`config.mk`:
```
export PLATFORM = ihp-sg13g2
export DESIGN_NAME = muldiv_seq
export DESIGN_NICKNAME = d
export VERILOG_FILES = /design/src/rtl/muldiv_seq.sv
export SDC_FILE = /design/constraint.sdc
export NUM_CORES = 2
export LEC_CHECK = 0
export ABC_CLOCK_PERIOD_IN_PS = 6650
export BUFFER_PORTS_ARGS = -buffer_cell sg13g2_buf_2
export CAP_MARGIN = 10
export CORE_MARGIN = 20
export CORE_UTILIZATION = 45
export DETAILED_ROUTE_END_ITERATION = 12
export GPL_ROUTABILITY_DRIVEN = 1
export GPL_TIMING_DRIVEN = 0
export PLACE_DENSITY = 0.6
export SLEW_MARGIN = 20
export SYNTH_ARGS = -nofsm -noshare
export SYNTH_HDL_FRONTEND = slang
export SYNTH_SLANG_ARGS = --single-unit
```
`constraint.sdc`:
```
create_clock -name clk -period 6.65 [get_ports clk]
set_input_delay 1.33 -clock clk [delete_from_list [all_inputs] [get_ports clk]]
set_output_delay 1.33 -clock clk [all_outputs]
set_load 0.02 [all_outputs]
```
`src/rtl/muldiv_seq.sv`:
```
// Multi-cycle MULT/MULTU/DIV/DIVU sequencer for the execute stage.
// Stalls the pipeline while the multiplier or the restoring divider is busy, then pulses res_valid with HI/LO.
module muldiv_seq #(
  parameter int unsigned W       = 32,
  parameter int unsigned MUL_LAT = 2
) (
  input  logic         clk,
  input  logic         rst,
  input  logic         start,
  input  logic         is_div,
  input  logic         is_sign,
  input  logic [W-1:0] src_a,
  input  logic [W-1:0] src_b,
  input  logic         cancel,
  output logic         md_stall,
  output logic         res_valid,
  output logic [W-1:0] hi,
  output logic [W-1:0] lo
);

  localparam int unsigned CW = $clog2(W);
  localparam logic [CW-1:0] MulLast = CW'(MUL_LAT - 1);
  localparam logic [CW-1:0] DivLast = CW'(W - 1);

  typedef enum logic [1:0] {
    IDLE = 2'd0,
    MUL  = 2'd1,
    DIV  = 2'd2,
    DONE = 2'd3
  } state_t;

  state_t         state;
  logic [CW-1:0]  cnt;
  logic [W-1:0]   divisor;
  logic [W-1:0]   quo;
  logic [W-1:0]   rem;
  logic [2*W-1:0] product;
  logic           negQuo;
  logic           negRem;

  // Operand conditioning: magnitudes for the divider, extended operands for the multiplier
  logic           negA;
  logic           negB;
  logic [W-1:0]   absA;
  logic [W-1:0]   absB;
  logic [2*W-1:0] wideA;
  logic [2*W-1:0] wideB;
  logic [2*W-1:0] prodNext;

  always_comb begin
    negA     = is_sign & src_a[W-1];
    negB     = is_sign & src_b[W-1];
    absA     = negA ? (W'(0) - src_a) : src_a;
    absB     = negB ? (W'(0) - src_b) : src_b;
    wideA    = {{W{negA}}, src_a};
    wideB    = {{W{negB}}, src_b};
    prodNext = wideA * wideB;
  end

  // One restoring-division step plus the signed fix-up of its result
  logic [W:0]   trial;
  logic [W:0]   diff;
  logic         fits;
  logic [W-1:0] quoNext;
  logic [W-1:0] remNext;
  logic [W-1:0] quoFix;
  logic [W-1:0] remFix;

  always_comb begin
    trial   = {rem, quo[W-1]};
    diff    = trial - {1'b0, divisor};
    fits    = ~diff[W];
    quoNext = {quo[W-2:0], fits};
    remNext = fits ? diff[W-1:0] : trial[W-1:0];
    quoFix  = negQuo ? (W'(0) - quoNext) : quoNext;
    remFix  = negRem ? (W'(0) - remNext) : remNext;
  end

  // The hazard unit needs the stall in the same cycle the op is seen in E
  assign md_stall = ((state == IDLE) & start & ~cancel) | (state == MUL) | (state == DIV);

  always_ff @(posedge clk or negedge rst) begin
    if (!rst) begin
      state     <= IDLE;
      cnt       <= '0;
      divisor   <= '0;
      quo       <= '0;
      rem       <= '0;
      product   <= '0;
      negQuo    <= 1'b0;
      negRem    <= 1'b0;
      res_valid <= 1'b0;
      hi        <= '0;
      lo        <= '0;
    end else begin
      res_valid <= 1'b0;
      if (cancel) begin
        state <= IDLE;
        cnt   <= '0;
      end else begin
        unique case (state)
          IDLE: begin
            if (start) begin
              cnt <= '0;
              if (is_div) begin
                divisor <= absB;
                quo     <= absA;
                rem     <= '0;
                negQuo  <= negA ^ negB;
                negRem  <= negA;
                state   <= DIV;
              end else begin
                product <= prodNext;
                state   <= MUL;
              end
            end
          end
          MUL: begin
            if (cnt == MulLast) begin
              hi        <= product[2*W-1:W];
              lo        <= product[W-1:0];
              res_valid <= 1'b1;
              cnt       <= '0;
              state     <= DONE;
            end else begin
              cnt <= cnt + CW'(1);
            end
          end
          DIV: begin
            quo <= quoNext;
            rem <= remNext;
            if (cnt == DivLast) begin
              hi        <= remFix;
              lo        <= quoFix;
              res_valid <= 1'b1;
              cnt       <= '0;
              state     <= DONE;
            end else begin
              cnt <= cnt + CW'(1);
            end
          end
          DONE: begin
            // The instruction that owned this result leaves E now; a new start is not ours
            state <= IDLE;
          end
          default: state <= IDLE;
        endcase
      end
    end
  end

endmodule

```
; Yosys cells after proc, flatten, opt, wreduce, memory -nomap -nowiden
; Index checks and enable logic that the tools add are counted.
[word_totals]
in_bits = 70
output_inout_bits = 66
wordCells = 82
register_bits = 234
[classes]
mux = 32
multipliers = 1
reduce_logical = 10
n_addsub = 6
eq_ne = 12
bitwise_logic = 10
[ops]
columns = operator, count
row1 = 32-bit two-way mux, 13
row2 = 32-bit one-hot mux with 2 select lines, 4
row3 = "1-bit by 32-bit subtractor with 32-bit output, first input constant", 4
row4 = 33-bit by 33-bit multiplier with 64-bit output, 1
row5 = 33-bit by 32-bit subtractor with 33-bit output, 1
row6 = 5-bit two-way mux, 4
row7 = 4-bit AND reduction, 4
row8 = 5-bit one-hot mux with 3 select lines, 1
row9 = 2-bit two-way mux, 5
row10 = 2-bit one-hot mux with 4 select lines, 1
row11 = "3-bit by 2-bit inequality test with 1-bit output, second input constant", 2
row12 = "5-bit by 1-bit adder with 5-bit output, second input constant", 1
row13 = "5-bit by 1-bit equality test with 1-bit output, second input constant", 1
row14 = "5-bit equality test, second input constant", 1
row15 = 1-bit bitwise AND, 4
row16 = "2-bit equality test, second input constant", 2
row17 = "2-bit by 1-bit inequality test with 1-bit output, second input constant", 2
row18 = "2-bit inequality test, second input constant", 2
row19 = 2-bit nonzero test, 2
row20 = 4-bit nonzero test, 1
row21 = 1-bit two-way mux, 3
row22 = "3-bit inequality test, second input constant", 1
row23 = 1-bit inverter, 3
row24 = 3-bit AND reduction, 1
row25 = 6 further kinds, 7

; Logic depth before layout (Yosys ltp)
[depth]
ltp_word = 6
depth_mapped = 51
ltp_nobuf = 36

; Worst setup path before layout
; OpenSTA, ideal clock, no wires.
[synth_path]
path_kind = input port to flip-flop
startpoint = in src_a[6]
endpoint = reg product[62]
path_buffers = 10
slack_ns = 0.247
t_arrival_ns = 6.282
path_stages = 46
setup_ns = 0.122
t_required_ns = 6.528
cell_sequence = buf_8 > nand2_1 > xnor2_1 > xnor2_1 > buf_2 > xnor2_1 > xor2_1 > buf_4 > xnor2_1 > mux2_1 > buf_4 > nor3_2 > mux2_1 > and2_1 > buf_1 > a221oi_1 > o21ai_1 > and2_1 > [... 10 more ...] > a21oi_2 > a221oi_1 > a21oi_2 > o21ai_1 > buf_4 > nor3_2 > nor4_2 > nor3_1 > o21ai_1 > nand2_2 > nor2_1 > a21oi_1 > o21ai_1 > a21oi_2 > o21ai_1 > a221oi_1 > xnor2_1 > mux2_1
[synth_via]
elab_chain_len = 1
[synth_lines]
columns = element, line
row1 = from (decl), 12  ; input logic [W-1:0] src_a,
row2 = 33-bit by 33-bit multiplier with 64-bit output, 57  ; prodNext = wideA * wideB;
row3 = to (signal assigned), 113  ; product <= prodNext;
row4 = to (decl), 37  ; logic [2*W-1:0] product;
; Every way passes these cells.
; A chain may end at the register's enable or synchronous reset.

; Worst setup path after layout
[layout_path]
startpoint = in src_b[16]
endpoint = reg product[62]
[layout_via]
elab_chain_len = 1
[layout_lines]
columns = element, line
row1 = from (decl), 13  ; input logic [W-1:0] src_b,
row2 = 33-bit by 33-bit multiplier with 64-bit output, 57
; Every way passes these cells.

==> reports/results.ini <==
[critical_path]
endpoint_kind=register
worstPathRequired_ns=6.80
worst-path-max-fanout=8
crit_type=input port to register
critPathLaunchType=input port
slowest_delay_ns=0.37
arrival_ns=7.96
cp_top_family=buffers and inverters
crit_buf_inv=19
path_common_cell=o21ai_1
critPathSlowestCell=nor4_2

[yosys]
synth_comb_area_leader=simple AND/OR/NAND/NOR gates
synthSimpleGateAreaFrac=0.288
ys_types=42
synth_fp_nets=11800
synth_compound_area_frac=0.204
synth_top_area_cell=xnor2_1
yosys_warnings=1
syn_area_sq_mm=0.132
synthTopCellsByArea=xnor2_1 (20%), nand2_1 (11%), dfrbpq_1 (8.7%)
syn_inst=11700
synth_seq_area_share=0.0871
muxShareOfSynthArea=0.00857
post-synth-top-area-fraction=0.197
synth-xor-area-share=0.262
syn_area_per_cell_sq_um=11.2
ys_seq_elements=234
ys_dominant_reg_cell=dfrbpq_1

[sta]
fin_skew_ns=0.0114
rsz0062_at_grt=true
hold_viol=0
tightest_slew_ns=0.615
fin_ws_ns=-1.16
setup_viol=19
fmax_mhz=128
relSlewSlack=0.755
drv_fanout=0
final.setup.tns_ns=-11.76
period_needed_ns=7.81
min_period_over_period=1.17
drv_slew=0

[clock_network]
cts_root_buf=buf_16
tritoncts=done
cts_num_sinks=234
clock_path_buffers=3
clkSlewWorstSetupHoldPaths_ns=0.02
htree_levels=3
insertion_delay_ns=0.27
numCtsBuffers=39

[job]
maxCapViolCount=0

[floorplanning]
core_sq_mm=0.290
io_pins=136
dieHeight_microns=581
die_area_sq_mm=0.337
rows=142
start_util=0.453
die_w_microns=581
tap_cells=0

[layout]
nFillCells=17800
antenna-diode-count=0
nets=13100
area_delta_synth_final_pct=13.7
fin_cells=13000
drive_gt1_frac=0.115

[placement]
pre_cts_slack_ns=-4.43
gp_congestion=0.596
placedCellCount=12400
dpl.hpwl_microns=403000
port_buffers=73

[drt]
initialDrtViolationCount=8142
firstDrtPassIters=5
drc_errors=0
wire_per_inst_microns=36.4
wirelength_microns=473000
ant_nets=0
via_count=87200
viasPerCell=6.70

[global_route]
grt_pass1_vias=79100
grt.overflow.total=0
antenna_found_initial=4
grt_max_degree=9
grt_pass1_wl_microns=649000
grt_usage=0.173

[worst_hold_path]
hp-class=register to register

[outcome]
violations=setup timing
outcome=finished with violations

==> cell type report <==
type,instances,area [sq um],share of cell area
buffer,1533,19100,0.128
clock buffer,42,1910,0.0127
inverter,257,1420,0.00950
multi-input combinational,9667,101000,0.676
sequential,234,11500,0.0767
timing repair buffer,1274,14500,0.0971
==> through the flow <==
stage / hold WS [ns] / cell area, sq um / util
6_report: 0.281 / 150000 / 0.515
5_1_grt: 0.294 / 150000 / 0.515
4_1_cts: 0.281 / 148000 / 0.509
3_5_place_dp: 0.275 / 137000 / 0.471
3_3_place_gp: 0.273 / 132000 / 0.456
2_1_floorplan: 0.261 / 132000 / -
==> final timing paths <==
path                                        start                 endpoint  slack [ns]  cells past startpoint
setup / recovery                        src_b[16]  product[62]$_DFFE_PN0P_       -1.16                     54
min in group asynchronous                     rst       rem[7]$_DFFE_PN0P_        1.56                      2
max in group asynchronous                     rst   divisor[0]$_DFFE_PN0P_        4.21                      5
hold reg to reg                 lo[7]$_DFFE_PN0P_        lo[7]$_DFFE_PN0P_        0.28                      2
setup reg to reg           divisor[0]$_DFFE_PN0P_       hi[28]$_DFFE_PN0P_        0.53                     52
hold / removal                  lo[7]$_DFFE_PN0P_        lo[7]$_DFFE_PN0P_        0.28                      2
==> state kept, by name, summed over array words and instances, names as in the netlist <==
register	flops
product	64
divisor	32
hi	32
lo	32
quo	32
rem	32
cnt	5
state	2
negQuo	1
negRem	1
res_valid	1
==> synth_stat cells, types with 2 or more instances <==
master	instances
or4_1	10
nor2b_1	137
nor4_1	33
a22oi_1	316
nand4_1	255
nor2_2	4
nand2_2	21
a221oi_1	92
nand3_1	229
nor4_2	11
dfrbpq_1	234
nor3_2	8
buf_4	143
a21oi_2	23
xor2_1	589
buf_2	200
buf_1	941
a21oi_1	692
or3_1	82
and4_1	29
mux2_1	60
buf_16	59
and3_1	73
a21o_1	314
inv_1	255
nand2b_1	226
nand3b_1	38
xnor2_1	1784
nand2_1	1935
or2_1	237
nor2b_2	2
nor2_1	789
nor3_1	140
o21ai_1	1262
buf_8	212
and2_1	272
==> cell families (layout without fill, tap and decap cells) <==
kind of cell	after synthesis	count (layout)
and+or+nand+nor	4533	4533
xor gates and xnor gates	2373	2373
muxes	61	61
buffers and inverters	1812	3106
DFF	234	234
AOI/OAI and AO/OA	2700	2700
==> cells in the final DEF, fill, tap and decap left out, drive strengths merged <==
cell type  Yosys  layout
or2          237     237
nand2b       227     227
nor2         793     793
nand2       1956    1956
xnor2       1784    1784
nand3b        38      38
a21oi        715     715
mux4           1       1
or3           82      82
a221oi        92      92
and2         272     272
o21ai       1262    1262
dfrbpq       234     234
or4           10      10
nor2b        139     139
and4          29      29
nor4          44      44
nand3        229     229
inv          257     257
a21o         315     315
a22oi        316     316
nand4        255     255
nor3         148     148
xor2         589     589
buf         1555    2849
mux2          60      60
and3          74      74
==> metal layers <==
layer,global-route usage,vias to the layer above,wire length (microns)
Metal4,0.0476,541,66700
Metal5,0.0106,-,11000
Metal3,0.272,5526,201000
Metal2,0.373,40100,194000
Metal1,-,40900,-
==> worst register-to-register path: cells and delay by family (launching register included) <==
family	cells	stage delay [ns]
AOI/OAI and AO/OA	20	2.41
buffers and inverters	16	1.77
and+or+nand+nor	14	1.46
xor gates and xnor gates	2	0.20
DFF	1	0.18
==> timing repair <==
action / CTS / global route
gates cloned: 0 / 0
hold buffers: 0 / 0
endpoints found under the setup margin: 48 / 35
pin swaps: 362 / 264
gates resized for setup: 954 / 139
setup buffers: 482 / 141
Power is not shown: default switching activity piles up to over one toggle a cycle in this logic, so the estimate is an artifact.
